`config.mk`:
```
export PLATFORM = ihp-sg13g2
export DESIGN_NAME = mbist_march_ctrl
export DESIGN_NICKNAME = d
export VERILOG_FILES = /design/src/rtl/mbist_pkg.sv /design/src/rtl/mbist_addr_gen.sv /design/src/rtl/mbist_march_ctrl.sv
export SDC_FILE = /design/constraint.sdc
export NUM_CORES = 1
export LEC_CHECK = 0
export BUFFER_PORTS_ARGS = -buffer_cell sg13g2_buf_2
export CAP_MARGIN = 20
export CELL_PAD_IN_SITES_DETAIL_PLACEMENT = 0
export CELL_PAD_IN_SITES_GLOBAL_PLACEMENT = 1
export CORE_UTILIZATION = 47
export DETAILED_ROUTE_END_ITERATION = 6
export PLACE_DENSITY = 0.83
export SYNTH_ARGS = -nofsm -noshare
export SYNTH_HDL_FRONTEND = slang
export SYNTH_SLANG_ARGS = --single-unit
export TNS_END_PERCENT = 5
```
`constraint.sdc`:
```
create_clock -name clk -period 2.33 [get_ports clk]
set_input_delay 0.1165 -clock clk [delete_from_list [all_inputs] [get_ports clk]]
set_output_delay 0.1165 -clock clk [all_outputs]
set_load 0.05 [all_outputs]
```
`src/rtl/mbist_pkg.sv`:
```
// Shared types and March C- element table for the SRAM built-in self-test controller.
package mbist_pkg;

   typedef enum logic [1:0] {
      ST_IDLE,
      ST_RUN,
      ST_DONE
   } state_t;

   typedef logic [2:0] elem_t;

   localparam elem_t LAST_ELEM = 3'd5;
   localparam int    NUM_OPS   = 40;

   // March C-: E0 up(w0) E1 up(r0,w1) E2 up(r1,w0) E3 down(r0,w1) E4 down(r1,w0) E5 up(r0)
   function automatic logic elem_down(elem_t e);
      return (e == 3'd3) || (e == 3'd4);
   endfunction

   function automatic logic elem_has_read(elem_t e);
      return e != 3'd0;
   endfunction

   function automatic logic elem_has_write(elem_t e);
      return e != 3'd5;
   endfunction

   function automatic logic elem_read_val(elem_t e);
      return (e == 3'd2) || (e == 3'd4);
   endfunction

   function automatic logic elem_write_val(elem_t e);
      return (e == 3'd1) || (e == 3'd3);
   endfunction

   function automatic logic [3:0] elem_op_count(elem_t e);
      return (elem_has_read(e) && elem_has_write(e)) ? 4'd8 : 4'd4;
   endfunction

endpackage

```
`src/rtl/mbist_addr_gen.sv`:
```
// Up/down word address counter for the March sequencer, with load, step and last-address flag.
module mbist_addr_gen #(
   parameter int ADDR_W = 2
) (
   input  logic              clk,
   input  logic              rst,
   input  logic              load,
   input  logic [ADDR_W-1:0] load_val,
   input  logic              step,
   input  logic              down,
   output logic [ADDR_W-1:0] addr,
   output logic              is_last
);

   always_ff @(posedge clk or posedge rst) begin
      if (rst) begin
         addr <= '0;
      end else if (load) begin
         addr <= load_val;
      end else if (step) begin
         addr <= down ? addr - 1'b1 : addr + 1'b1;
      end
   end

   assign is_last = down ? (addr == '0) : (addr == '1);

endmodule

```
`src/rtl/mbist_march_ctrl.sv`:
```
// March C- BIST controller: sequences the six elements over the SRAM, compares reads and records results.
module mbist_march_ctrl
   import mbist_pkg::*;
#(
   parameter int ADDR_W       = 2,
   parameter int DATA_W       = 4,
   parameter bit STOP_ON_FAIL = 1'b0
) (
   input  logic              clk,
   input  logic              rst,
   input  logic              start,
   input  logic [DATA_W-1:0] mem_dout,
   output logic [DATA_W-1:0] mem_din,
   output logic [ADDR_W-1:0] mem_addr,
   output logic              mem_we,
   output logic              busy,
   output logic              done,
   output logic              fail,
   output logic [2:0]        fail_elem,
   output logic [ADDR_W-1:0] fail_addr,
   output logic [DATA_W-1:0] fail_data,
   output logic [4:0]        err_count
);

   state_t            state;
   elem_t             elem;
   logic              phase;
   logic              addr_last;
   logic              cur_is_read;
   logic              last_op_here;
   logic              mismatch;
   logic              abort;
   logic              finish;
   elem_t             next_elem;
   logic              next_phase;
   logic              next_we;
   logic [DATA_W-1:0] next_din;
   logic              gen_load;
   logic [ADDR_W-1:0] gen_load_val;
   logic              gen_step;

   mbist_addr_gen #(.ADDR_W(ADDR_W)) u_addr_gen (
      .clk      (clk),
      .rst      (rst),
      .load     (gen_load),
      .load_val (gen_load_val),
      .step     (gen_step),
      .down     (elem_down(elem)),
      .addr     (mem_addr),
      .is_last  (addr_last)
   );

   // phase 0 is the read of a read-then-write element; single-op elements only use phase 0
   assign cur_is_read  = elem_has_read(elem) && !phase;
   assign last_op_here = phase || !(elem_has_read(elem) && elem_has_write(elem));
   assign mismatch     = (state == ST_RUN) && cur_is_read &&
                         (mem_dout != {DATA_W{elem_read_val(elem)}});
   assign abort        = mismatch && STOP_ON_FAIL;
   assign finish       = last_op_here && addr_last && (elem == LAST_ELEM);

   // The address counter is parked at 0 whenever the next cycle is not a March op
   always_comb begin
      next_elem    = elem;
      next_phase   = 1'b0;
      gen_load     = 1'b1;
      gen_load_val = '0;
      gen_step     = 1'b0;
      if (state == ST_RUN && !abort && !finish) begin
         gen_load = 1'b0;
         if (!last_op_here) begin
            next_phase = 1'b1;
         end else if (!addr_last) begin
            gen_step = 1'b1;
         end else begin
            next_elem    = elem + 3'd1;
            gen_load     = 1'b1;
            gen_load_val = elem_down(next_elem) ? '1 : '0;
         end
      end
      next_we  = !(elem_has_read(next_elem) && !next_phase);
      next_din = next_we ? {DATA_W{elem_write_val(next_elem)}} : '0;
   end

   always_ff @(posedge clk or posedge rst) begin
      if (rst) begin
         state     <= ST_IDLE;
         elem      <= '0;
         phase     <= 1'b0;
         mem_we    <= 1'b0;
         mem_din   <= '0;
         busy      <= 1'b0;
         done      <= 1'b0;
         fail      <= 1'b0;
         fail_elem <= '0;
         fail_addr <= '0;
         fail_data <= '0;
         err_count <= '0;
      end else begin
         case (state)
            ST_IDLE, ST_DONE: begin
               if (start) begin
                  state     <= ST_RUN;
                  elem      <= '0;
                  phase     <= 1'b0;
                  mem_we    <= !elem_has_read('0);
                  mem_din   <= {DATA_W{elem_write_val('0)}};
                  busy      <= 1'b1;
                  done      <= 1'b0;
                  fail      <= 1'b0;
                  fail_elem <= '0;
                  fail_addr <= '0;
                  fail_data <= '0;
                  err_count <= '0;
               end
            end
            ST_RUN: begin
               if (mismatch) begin
                  if (err_count != 5'd31) begin
                     err_count <= err_count + 5'd1;
                  end
                  fail <= 1'b1;
                  if (!fail) begin
                     fail_elem <= elem;
                     fail_addr <= mem_addr;
                     fail_data <= mem_dout;
                  end
               end
               if (finish || abort) begin
                  state   <= ST_DONE;
                  busy    <= 1'b0;
                  done    <= 1'b1;
                  mem_we  <= 1'b0;
                  mem_din <= '0;
               end else begin
                  elem    <= next_elem;
                  phase   <= next_phase;
                  mem_we  <= next_we;
                  mem_din <= next_din;
               end
            end
            default: state <= ST_IDLE;
         endcase
      end
   end

endmodule
```
== Word-level counts from Yosys, hierarchy flattened ==
Cells that the tools add are included.

* Output and inout bits: 24
* Logic and storage cells: 124
* Input bits: 7
* Register bits: 30

* Multiplexer cells: 55
* $add $sub $neg: 4
* Equal/unequal tests: 20
* Reductions and logical operators: 32

{| class="wikitable"
|+ Operator list
! cell !! number
|-
| 2-to-1 mux 2 bit || 12
|-
| 2-to-1 mux 3 bit || 7
|-
| 2-to-1 mux 4 bit || 5
|-
| 2-to-1 mux 1 bit || 16
|-
| one-hot mux 4 bit (2 select lines) || 2
|-
| 2-to-1 mux 5 bit || 3
|-
| == test 3 x 2 -> 1 bit (second input constant) || 4
|-
| one-hot mux 3 bit (2 select lines) || 2
|-
| != test 2 bit (second input constant) || 5
|-
| one-hot mux 1 bit (2 select lines) || 5
|-
| one-hot mux 5 bit (2 select lines) || 1
|-
| == test 3 bit (second input constant) || 3
|-
| AND reduction 3 bit || 3
|-
| logical AND 1 bit || 8
|-
| one-hot mux 2 bit (2 select lines) || 2
|-
| AND reduction 4 bit || 2
|-
| nonzero test 3 bit || 2
|-
| adder 5 x 1 -> 5 bit (second input constant) || 1
|-
| logical NOT 1 bit || 5
|-
| logical OR 1 bit || 5
|-
| != test 5 bit (second input constant) || 1
|-
| == test 2 bit (second input constant) || 2
|-
| logical NOT 2 bit || 2
|-
| != test 4 bit || 1
|-
| other kinds (10) || 12
|}

== Longest topological paths before layout ==
Gate-level depths: netlist of the first run.

* Word-level depth: 14
* Mapped depth: 7
* Depth with buffers taken out: 5

== Modules after synthesis ==
Synthesis of the first run repeated with hierarchy kept, for this count alone.

* Cell total of the unflattened synthesis: 167
* Area total of the unflattened synthesis: 2,745.1 um^2

{| class="wikitable"
|+ Modules (own cells, without submodules)
! module !! area an instance (um^2) !! sequential area each (um^2) !! times used !! cells an instance
|-
| mbist_march_ctrl || 2,509.3 || 1,224.7 || 1 || 151
|-
| mbist_addr_gen || 235.8 || 98.0 || 1 || 16
|}

== Least setup slack after synthesis of the first run ==
Ideal clock, no wire load.

* Path type: flip-flop to flip-flop
* Start point: register u_addr_gen.addr[1]
* End point: register elem[1]
* Required time: 2.195 ns
* Slack: 1.137 ns
* Library setup time: 0.135 ns
* Data arrival time: 1.058 ns
* Path buffers: 1
* Cell stages (with the launch flop): 7
* Period minus slack after synthesis: 1.193 ns
* Cells stage by stage: dfrbpq_1 -> buf_1 -> nor2_1 -> nand4_1 -> nand3_1 -> and4_1 -> nor4_2

* Longest elaborated chain between the ends: 9
* Elaborated cells between the ends (all ways): 14
* Those cells by class: eq/ne: 2; mux: 6; reduce/logical: 6

{| class="wikitable"
|+ RTL lines
! element !! line !! RTL
|-
| start: declaration || mbist_addr_gen.sv:11 || <nowiki>output logic [ADDR_W-1:0] addr,</nowiki>
|-
| start signal: assignment || mbist_addr_gen.sv:19 || <nowiki>addr <= load_val;</nowiki>
|-
| start signal: assignment || mbist_addr_gen.sv:21 || <nowiki>addr <= down ? addr - 1'b1 : addr + 1'b1;</nowiki>
|-
| == test 2 bit or logical NOT 2 bit (tied branches) || mbist_addr_gen.sv:25 || <nowiki>assign is_last = down ? (addr == '0) : (addr == '1);</nowiki>
|-
| 2-to-1 mux 1 bit * || mbist_addr_gen.sv:25 ||
|-
| logical AND 1 bit (2 in series) || mbist_march_ctrl.sv:59 || <nowiki>assign finish = last_op_here && addr_last && (elem == LAST_ELEM);</nowiki>
|-
| logical NOT 1 bit || mbist_march_ctrl.sv:68 || <nowiki>if (state == ST_RUN && !abort && !finish) begin</nowiki>
|-
| logical AND 1 bit || mbist_march_ctrl.sv:68 ||
|-
| 2-to-1 mux 3 bit || mbist_march_ctrl.sv:68 ||
|-
| 2-to-1 mux 3 bit || mbist_march_ctrl.sv:128 || <nowiki>if (finish || abort) begin</nowiki>
|-
| one-hot mux 3 bit (2 select lines) || mbist_march_ctrl.sv:99 || <nowiki>case (state)</nowiki>
|-
| end signal: assignment || mbist_march_ctrl.sv:135 || <nowiki>elem <= next_elem;</nowiki>
|-
| end: declaration || mbist_march_ctrl.sv:26 || <nowiki>elem_t elem;</nowiki>
|}

Every way passes the cells marked *; elsewhere a longest branch is shown, timed or not. The select of a mux whose other input is x is not followed.
A chain may end at the register's enable or synchronous reset.

== Worst setup path after layout of the first run ==
* Start point: register elem[1]
* End point: register fail_data[1]

* Longest elaborated chain between the ends: 6
* Elaborated cells between the ends (all ways): 10
* Those cells by class: eq/ne: 4; reduce/logical: 6

{| class="wikitable"
|+ RTL lines
! element !! line !! RTL
|-
| == test 3 x 2 -> 1 bit (tied with other cells) || mbist_pkg.sv:29 || <nowiki>return (e == 3'd2) || (e == 3'd4);</nowiki>
|-
| logical OR 1 bit or logical AND 1 bit (tied branches) || mbist_pkg.sv:29, mbist_march_ctrl.sv:54 ||
|-
| != test 4 bit or logical AND 1 bit (tied branches) || mbist_march_ctrl.sv:57, mbist_march_ctrl.sv:56 ||
|-
| logical AND 1 bit * || mbist_march_ctrl.sv:56 || <nowiki>assign mismatch = (state == ST_RUN) && cur_is_read &&</nowiki>
|-
| != test 2 bit (no line) * || -- ||
|-
| AND reduction 4 bit (no line) * || -- ||
|-
| end signal: assignment || mbist_march_ctrl.sv:125 || <nowiki>fail_data <= mem_dout;</nowiki>
|-
| end: declaration || mbist_march_ctrl.sv:21 || <nowiki>output logic [DATA_W-1:0] fail_data,</nowiki>
|}

Every way passes the cells marked *; elsewhere a longest branch is shown, timed or not.

==> results.sh, run 1 <==
export IMPL_status="finished clean"
export IMPL_rsz0062_at_grt="false"
export IMPL_hpwl_mm=3.96
export IMPL_crit_arrival_ns=1.57
export IMPL_fin_ws_ns=0.846
export IMPL_grt_pass1_wl_mm=8.27
export IMPL_wl_mm=5.19
export IMPL_core_rowCount=19
export IMPL_syn_nets=173
export IMPL_wl_per_cell_um=25.3
export IMPL_cts_resized=0
export IMPL_cp_depth=7
export IMPL_area_delta_synth_final_pct=12.7
export IMPL_drc=0
export IMPL_power_density_nw_per_um2=665
export IMPL_synthXorXnorAreaFrac_pct=0.528
export IMPL_synth_comb_area_leader="simple AND/OR/NAND/NOR gates"
export IMPL_antenna_found_initial=0
export IMPL_cts_sinks=27
export IMPL_die_area_sq_um=12400
export IMPL_reg2regPathDepth=7
export IMPL_hp_start="mem_dout[3]"
export IMPL_worstHoldPathType="input port to flop"
export IMPL_clock_latency_ns=0.20
export IMPL_cts_path_max_buffers=2
export IMPL_start_util_pct=50.5
export IMPL_power_share_clock_pct=8.7
export IMPL_ir_worst_vdd_v=0.00481
export IMPL_criticalPathCategory="flop to flop"
export IMPL_seq_power_share_pct=46.8
export IMPL_via_per_inst=6.29
export IMPL_die_h_um=112
export IMPL_hold_viol=0
export IMPL_place_worst_setup_slack_ns=0.871
export IMPL_core_sq_um=5450
export IMPL_multi_input_area_sq_um=1270
export IMPL_cts_made_buffers=5
export IMPL_syn_avg_cell_area_sq_um=16.6
export IMPL_drtPass1Iterations=4
export IMPL_antennaDiodeCount=0
export IMPL_path_cells="buf_1 > nor3_1 > or3_1 > nor3_2 > nand3b_1 > buf_1 > mux2_1"
export IMPL_required_ns=2.41
export IMPL_crit_buf_inv=2
export IMPL_cts_hold_buf=0
export IMPL_finalSetupViolCount=0
export IMPL_io_pins=31
export IMPL_rr_startpoint="elem[1]$_DFFE_PP0P_"
export IMPL_final_setup_skew_ns=0.00338
export IMPL_place_inst=199
export IMPL_min_period_over_period_pct=63.7
export IMPL_track_usage_pct=6.11
export IMPL_die_w_um=112
export IMPL_ys_ff_latch=27
export IMPL_clock_fmax_mhz=674
export IMPL_routabilityCongestion=0.436
export IMPL_swShare_pct=37.6
export IMPL_drv_cap=0
export IMPL_final_nets=213
export IMPL_fill_cells=297
export IMPL_drive_gt1_share_pct=18.0
export IMPL_internal_power_w=0.00129
export IMPL_n_tap_cell=0
export IMPL_synth_simple_gate_area_share_pct=26.7
export IMPL_start_kind="flop"
export IMPL_most_common_layout_cells="buf_2, dfrbpq_1, buf_1"
export IMPL_crit_end="fail_data[1]$_DFFE_PP0P_"
export IMPL_clockRootBuffer="buf_4"
export IMPL_r2r_slack_ns=0.85
export IMPL_grt_ovfl_total=0
export IMPL_slew_violations=0
export IMPL_syn_area_sq_um=2750
export IMPL_period_needed_ns=1.48
export IMPL_critPathLaunch="elem[1]$_DFFE_PP0P_"
export IMPL_slowest_stage="dfrbpq_1"
export IMPL_slew_headroom_pct=89.4
export IMPL_synth_area_mux_share_pct=7.92
export IMPL_path_clk_slew_ns=0.05
export IMPL_p_leak_nw=162
export IMPL_p_switching_w=0.000776
export IMPL_worst_pin_slew_ns=0.267
export IMPL_drtIter0Drc=95
export IMPL_worstReg2RegEnd="fail_data[1]$_DFFE_PP0P_"
export IMPL_grt_pass1_vias=1273
export IMPL_syn_inst=166
export IMPL_crit_family="simple AND/OR/NAND/NOR gates"
export IMPL_timing_critical_path_mode_cell="buf_1"
export IMPL_cts_tree="done"
export IMPL_p_total_w=0.00206
export IMPL_seq_area_frac_synth_pct=48.1
export IMPL_cts_htree_levels=2
export IMPL_fanout_violations=0
export IMPL_cts_setup_buffers=0
export IMPL_timing_critical_path_to_type="flop"
export IMPL_power_frac_comb_pct=44.5
export IMPL_synth_compound_area_share_pct=10.9
export IMPL_port_buffer_count=30
export IMPL_ys_types=28
export IMPL_grt_max_degree=9
export IMPL_vias=1289
export IMPL_tns_ns=0
export IMPL_drtAntennaViolNets=0
export IMPL_final_cells=205
export IMPL_final_common_cell="buf_2"
export IMPL_synth_warnings=1
export IMPL_ff_latch_area_sq_um=1320
export IMPL_cp_max_fo=8
export IMPL_cpPeakStageDelay_ns=0.23
==> cells by family after synthesis <==
group / after synthesis
and+or+nand+nor: 76
AOI/OAI and AO/OA: 29
xor gates and xnor gates: 1
DFF: 27
buffers and inverters: 21
muxes: 12
==> flip-flops by register name, summed over array words and instances, names as in the netlist, 2 cells and up <==
register / cells
state: 2
fail_elem: 3
err_count: 5
u_addr_gen.addr: 2
fail_data: 4
fail_addr: 2
elem: 3
==> cell usage after synthesis <==
cell | count | area share (%)
or3_1 | 1 | 0.46
dfrbpq_1 | 27 | 48
nor2_1 | 8 | 2.1
and4_1 | 5 | 2.6
a22oi_1 | 1 | 0.39
and2_1 | 13 | 4.3
or2_1 | 2 | 0.66
a21oi_1 | 5 | 1.6
mux2_1 | 12 | 7.9
or4_1 | 2 | 1.1
nor4_2 | 1 | 0.79
o21ai_1 | 15 | 4.9
inv_1 | 8 | 1.6
a21o_1 | 5 | 2.3
xor2_1 | 1 | 0.53
and3_1 | 1 | 0.46
nand4_1 | 3 | 1.2
a221oi_1 | 3 | 1.6
buf_8 | 1 | 0.86
buf_1 | 8 | 2.1
nand2_1 | 10 | 2.6
nor2b_1 | 2 | 0.66
nand3_1 | 12 | 4.0
nor3_1 | 8 | 2.6
nor3_2 | 1 | 0.59
nand3b_1 | 2 | 0.92
nand2b_1 | 5 | 1.6
buf_2 | 4 | 1.3
==> routing by layer <==
metal	up-vias	global-route usage, %	wire [um]
Metal5	-	0	0
Metal4	0	0.193	177
Metal3	30	8.18	2010
Metal2	578	17.3	3010
Metal1	681	-	-
==> cell type report <==
class / count / share of cell area, %
inverter: 8 / 1.41
clock inverter: 1 / 0.176
multi-input combinational: 118 / 40.9
timing repair buffer: 46 / 12.5
clock buffer: 5 / 2.34
sequential: 27 / 42.7
==> worst min path at each step <==
stage,end,depth (start not counted)
2_1_floorplan,fail_data[0]$_DFFE_PP0P_,1
3_3_place_gp,busy$_DFFE_PP0P_,2
3_5_place_dp,busy$_DFFE_PP0P_,2
4_1_cts,fail_data[3]$_DFFE_PP0P_,2
5_1_grt,fail_data[3]$_DFFE_PP0P_,2
6_report,fail_data[3]$_DFFE_PP0P_,2
==> stage by stage <==
step | hold WS [ns] | util (%) | area, sq um
final | 0.120 | 56.9 | 3100
after global routing | 0.104 | 56.9 | 3100
after CTS | 0.114 | 56.9 | 3100
after detailed placement | 0.282 | 55.5 | 3020
after global placement | 0.279 | 55.5 | 3020
after floorplan | 0.248 | - | 2750
==> power groups by stage <==
stage | clock network (W) | registers [W] | logic [W]
CTS | 0.000185 | 0.000967 | 0.000923
detailed placement | 0 | 0.000974 | 0.000918
finish | 0.000180 | 0.000965 | 0.000916
floorplan | 0 | 0.00117 | 0.000498
global route | 0.000204 | 0.000987 | 0.000988
global placement | 0 | 0.000971 | 0.000911
(Power assumes the default switching activity.)
==> run 2, diff against run 1 <==
- CORE_UTILIZATION: 47 -> 44
- PLACE_DENSITY: 0.83 -> 0.78
- clock period: 2.33 -> 1.4 ns (I/O delays scaled with it)
==> run 2 against run 1 <==
  * Routed wire length fell by 2.2%
  * Worst setup slack got worse by 0.69 ns
  * Power rose by 68%
  * Sequential cell count is the same
  * Non-clock buffer count grew 7
  * Clock power rose by 64%
  * Sequential share of layout area shrank 0.80 points
  * Register-to-register slack got worse by 0.69 ns
  * Sequential power up 68%
  * Critical path type unchanged
  * Die area up 4.7%
  * Clock-buffer cell count unchanged
==> results.sh, run 2 (synthesis gave the netlist of run 1 again) <==
export IMPL_regMostFlops="err_count"
export IMPL_clock_fmax_mhz=802
export IMPL_cts_hold_buf=0
export IMPL_grt_max_degree=9
export IMPL_io_pins=31
export IMPL_die_w_um=114
export IMPL_status="finished clean"
export IMPL_fill_cells=344
export IMPL_path_clk_slew_ns=0.05
export IMPL_most_common_layout_cells="buf_2, dfrbpq_1, buf_1"
export IMPL_cts_htree_levels=2
export IMPL_drv_cap=0
export IMPL_rr_startpoint="elem[1]$_DFFE_PP0P_"
export IMPL_seq_power_share_pct=46.8
export IMPL_largest_register_ffs=5
export IMPL_core_rowCount=20
export IMPL_start_kind="flop"
export IMPL_swShare_pct=37.2
export IMPL_top_regs="err_count x5, fail_data x4"
export IMPL_cts_made_buffers=5
export IMPL_n_tap_cell=0
export IMPL_antenna_found_initial=0
export IMPL_drtIter0Drc=109
export IMPL_drt_metal2_wl_mm=2.90
export IMPL_power_share_clock_pct=8.5
export IMPL_slew_violations=0
export IMPL_tns_ns=0
export IMPL_internal_power_w=0.00218
export IMPL_routabilityCongestion=0.469
export IMPL_final_common_cell="buf_2"
export IMPL_clockRootBuffer="buf_4"
export IMPL_place_worst_setup_slack_ns=0.112
export IMPL_crit_arrival_ns=1.33
export IMPL_finalSetupViolCount=0
export IMPL_power_density_nw_per_um2=1100
export IMPL_hpwl_mm=4.00
export IMPL_criticalPathCategory="flop to flop"
export IMPL_p_switching_w=0.00129
export IMPL_die_area_sq_um=13000
export IMPL_period_needed_ns=1.25
export IMPL_cp_max_fo=8
export IMPL_drtAntennaViolNets=0
export IMPL_timing_critical_path_to_type="flop"
export IMPL_slowest_stage="dfrbpq_2"
export IMPL_cts_sinks=27
export IMPL_cpPeakStageDelay_ns=0.22
export IMPL_wl_mm=5.08
export IMPL_worst_pin_slew_ns=0.239
export IMPL_final_setup_skew_ns=0.00768
export IMPL_start_util_pct=46.2
export IMPL_hp_start="mem_dout[1]"
export IMPL_cts_path_max_buffers=2
export IMPL_critPathLaunch="elem[1]$_DFFE_PP0P_"
export IMPL_grt_pass1_wl_mm=8.50
export IMPL_core_sq_um=5950
export IMPL_path_cells="buf_1 > xor2_1 > a21oi_1 > nor3_2 > nand3b_1 > buf_2 > mux2_1"
export IMPL_drtPass1Iterations=4
export IMPL_wl_per_cell_um=23.9
export IMPL_vias=1347
export IMPL_drive_gt1_share_pct=19.3
export IMPL_rsz0062_at_grt="false"
export IMPL_port_buffer_count=30
export IMPL_track_usage_pct=5.76
export IMPL_metal3_length_mm=2.06
export IMPL_cts_tree="done"
export IMPL_area_delta_synth_final_pct=15.0
export IMPL_worstHoldPathType="input port to flop"
export IMPL_antennaDiodeCount=0
export IMPL_power_frac_comb_pct=44.7
export IMPL_grt_pass1_vias=1353
export IMPL_fanout_violations=0
export IMPL_die_h_um=114
export IMPL_hold_viol=0
export IMPL_required_ns=1.48
export IMPL_grt_ovfl_total=0
export IMPL_wl_metal4_um=108
export IMPL_slew_headroom_pct=90.5
export IMPL_fin_ws_ns=0.153
export IMPL_min_period_over_period_pct=89.1
export IMPL_final_nets=220
export IMPL_via_per_inst=6.35
export IMPL_drc=0
export IMPL_p_leak_nw=190
export IMPL_ir_worst_vdd_v=0.00593
export IMPL_clock_latency_ns=0.19
run 2: changes by cell type in the layout (fill, tap and decap cells not counted), sizes merged:
cell	previous run	this run
buf	51	58
run 2: timing repair:
action | in CTS | in global routing
gates resized for setup | 0 | 2
endpoints found under the setup margin | 0 | 13
setup buffers | 0 | 1
run 2: final timing paths:
path | endpoint | slack, ns | cells past startpoint
max | fail_elem[0]$_DFFE_PP0P_ | 0.15 | 7
min reg2reg | busy$_DFFE_PP0P_ | 0.30 | 2
min | fail_data[1]$_DFFE_PP0P_ | 0.07 | 2
max reg2reg | fail_elem[0]$_DFFE_PP0P_ | 0.15 | 7
min in group asynchronous | fail_data[0]$_DFFE_PP0P_ | 0.19 | 2
max in group asynchronous | elem[0]$_DFFE_PP0P_ | 0.91 | 3
run 2: layout make-up:
| class | instances | area (sq um) | share of cell area [%] |
|---|---|---|---|
| Sequential cell | 27 | 1320 | 41.9 |
| Multi-Input combinational cell | 118 | 1270 | 40.0 |
| Timing Repair Buffer | 53 | 450 | 14.2 |
| Clock buffer | 5 | 72.6 | 2.29 |
| Inverter | 8 | 43.5 | 1.38 |
| Clock inverter | 1 | 5.44 | 0.172 |
run 2: layer usage:
layer   vias to the layer above  share of wire (%)  track usage [%]
Metal4                        2                2.1           0.0370
Metal3                       31                 41             8.25
Metal1                      696                  -                -
Metal5                        -               0.14                0
Metal2                      618                 57             15.7
run 2: stage by stage:
step | instances | instance area [sq um] | util, % | hold slack [ns] | total power, W
floorplan | 166 | 2750 | - | 0.201 | 0.00277
finish | 212 | 3160 | 53.1 | 0.0740 | 0.00347
global route | 212 | 3160 | 53.1 | 0.0681 | 0.00368
global placement | 205 | 3070 | 51.5 | 0.278 | 0.00315
CTS | 211 | 3140 | 52.8 | 0.0683 | 0.00346
detailed placement | 205 | 3070 | 51.5 | 0.279 | 0.00317
run 2: power groups by stage:
stage / sequential [W] / clock [W] / combinational (W)
4_1_cts: 0.00163 / 0.000300 / 0.00154
3_5_place_dp: 0.00164 / 0 / 0.00153
5_1_grt: 0.00166 / 0.000331 / 0.00169
3_3_place_gp: 0.00163 / 0 / 0.00152
6_report: 0.00162 / 0.000296 / 0.00155
2_1_floorplan: 0.00194 / 0 / 0.000828
run 2: worst max-delay path: cells and delay by family (launching register included):
kind | cells | cell delay (ns)
buf+inv | 2 | 0.30
simple gates | 2 | 0.23
flops | 1 | 0.22
mux | 1 | 0.16
xor+xnor | 1 | 0.14
compound gates | 1 | 0.10
==> run 3, diff against run 2 <==
- CORE_MARGIN: not set -> 25
==> run 3 against run 2 <==
  * Sequential share of layout area about the same
  * Via count down 1.9%
  * Power increased by 0.53%
  * Critical endpoint is now mem_we$_DFFE_PP0P_
==> results.sh, run 3 (synthesis gave the netlist of run 1 again) <==
export IMPL_clockRootBuffer="buf_4"
export IMPL_timing_critical_path_to_type="flop"
export IMPL_cts_sinks=27
export IMPL_drtIter0Drc=104
export IMPL_worstHoldPathType="input port to flop"
export IMPL_via_per_inst=6.24
export IMPL_hp_start="mem_dout[1]"
export IMPL_hold_slack_ns=0.0824
export IMPL_cts_path_max_buffers=2
export IMPL_start_kind="flop"
export IMPL_r2r_slack_ns=0.09
export IMPL_vias=1322
export IMPL_hold_viol=0
export IMPL_antennaDiodeCount=0
export IMPL_grt_pass1_vias=1368
export IMPL_die_w_um=129
export IMPL_drtAntennaViolNets=0
export IMPL_ir_worst_vdd_v=0.00612
export IMPL_port_buffer_count=30
export IMPL_slew_headroom_pct=87.6
export IMPL_most_common_layout_cells="buf_2, dfrbpq_1, buf_1"
export IMPL_cts_hold_buf=0
export IMPL_core_sq_um=5910
export IMPL_slowest_stage="dfrbpq_1"
export IMPL_p_total_w=0.00349
export IMPL_finalSetupViolCount=0
export IMPL_largest_register_ffs=5
export IMPL_cp_max_fo=7
export IMPL_p_leak_nw=184
export IMPL_cts_htree_levels=2
export IMPL_grt_ovfl_total=0
export IMPL_worstHoldEndpoint="fail_data[1]$_DFFE_PP0P_"
export IMPL_start_util_pct=46.5
export IMPL_fanout_violations=0
export IMPL_cts_tree="done"
export IMPL_required_ns=1.46
export IMPL_routabilityCongestion=0.479
export IMPL_period_needed_ns=1.31
export IMPL_drive_gt1_share_pct=18.4
export IMPL_grt_pass1_wl_mm=8.65
export IMPL_wl_per_cell_um=25.4
export IMPL_crit_arrival_ns=1.37
export IMPL_worst_pin_slew_ns=0.311
export IMPL_die_h_um=129
export IMPL_drc=0
export IMPL_final_common_cell="buf_2"
export IMPL_regMostFlops="err_count"
export IMPL_worstHoldPathCells=2
export IMPL_drv_cap=0
export IMPL_cpPeakStageDelay_ns=0.22
export IMPL_criticalPathCategory="flop to flop"
export IMPL_path_clk_slew_ns=0.05
export IMPL_path_cells="buf_1 > o21ai_1 > a21o_1 > nand3_1 > buf_4 > buf_1 > a221oi_1 > a221oi_1"
export IMPL_track_usage_pct=4.62
export IMPL_final_setup_skew_ns=0.00320
export IMPL_final_nets=220
export IMPL_worstReg2RegEnd="mem_we$_DFFE_PP0P_"
export IMPL_slew_violations=0
export IMPL_min_period_over_period_pct=93.3
export IMPL_clock_fmax_mhz=766
export IMPL_drtPass1Iterations=4
export IMPL_crit_buf_inv=3
export IMPL_antenna_found_initial=0
export IMPL_status="finished clean"
export IMPL_hpwl_mm=4.26
export IMPL_io_pins=31
export IMPL_wl_mm=5.38
export IMPL_cts_made_buffers=5
export IMPL_fill_cells=356
export IMPL_crit_family="compound AO/OA/AOI/OAI gates"
export IMPL_core_rowCount=20
export IMPL_clock_latency_ns=0.19
export IMPL_reg2regPathDepth=8
export IMPL_rr_startpoint="elem[1]$_DFFE_PP0P_"
export IMPL_area_delta_synth_final_pct=14.8
export IMPL_power_density_nw_per_um2=1100
export IMPL_n_tap_cell=0
export IMPL_die_area_sq_um=16700
export IMPL_grt_max_degree=9
export IMPL_top_regs="err_count x5, fail_data x4"
==> run 3: cell count changes in the layout (fill, tap and decap cells not counted) <==
cell      previous run  this run
buf_2               32        31
dfrbpq_1            26        27
dfrbpq_2             1         0
buf_1               20        21
==> run 3: per-stage QoR <==
step                setup TNS, ns  cell area (sq um)  util, %  instances  setup WS (ns)
floorplan                       0               2750        -        166          0.207
finish                          0               3160     53.4        212         0.0942
global route              -0.0216               3160     53.4        212        -0.0186
CTS                             0               3130     52.9        209         0.0117
global placement                0               3050     51.6        203          0.141
detailed placement              0               3050     51.6        203         0.0385
==> run 3: area by class of cell <==
cell class                 count  area (sq um)  area share, %
sequential                    27          1320           41.9
multi-input combinational    118          1270           40.1
timing repair buffer          53           448           14.2
clock buffer                   5          72.6           2.30
inverter                       8          43.5           1.38
clock inverter                 1          5.44          0.172
==> run 3: timing repair <==
| action | CTS | global route |
|---|---|---|
| setup buffers | 0 | 3 |
| resized for setup | 0 | 0 |
| setup endpoints to repair | 0 | 4 |
==> run 3: worst max path at each step <==
stage / start / end / depth (start not counted)
finish: elem[1]$_DFFE_PP0P_ / mem_we$_DFFE_PP0P_ / 8
global placement: elem[1]$_DFFE_PP0P_ / elem[1]$_DFFE_PP0P_ / 6
detailed placement: elem[1]$_DFFE_PP0P_ / elem[1]$_DFFE_PP0P_ / 6
global route: elem[1]$_DFFE_PP0P_ / mem_we$_DFFE_PP0P_ / 8
floorplan: u_addr_gen.addr[1]$_DFFE_PP0P_ / elem[1]$_DFFE_PP0P_ / 6
CTS: elem[1]$_DFFE_PP0P_ / elem[1]$_DFFE_PP0P_ / 6
==> run 3: where the power goes <==
| group | switching, W | total (W) | internal [W] |
|---|---|---|---|
| combinational | 0.00101 | 0.00160 | 0.000597 |
| sequential | 0.000152 | 0.00160 | 0.00144 |
| clock | 0.000152 | 0.000286 | 0.000134 |
| total | 0.00131 | 0.00349 | 0.00218 |
==> run 3: layer usage <==
metal,vias to the layer above,track usage (%),share of wire [%],wire (um)
Metal1,695,-,-,-
Metal3,21,6.76,42,2260
Metal5,-,0,0,0
Metal4,0,0,1.7,89
Metal2,606,12.4,56,3030
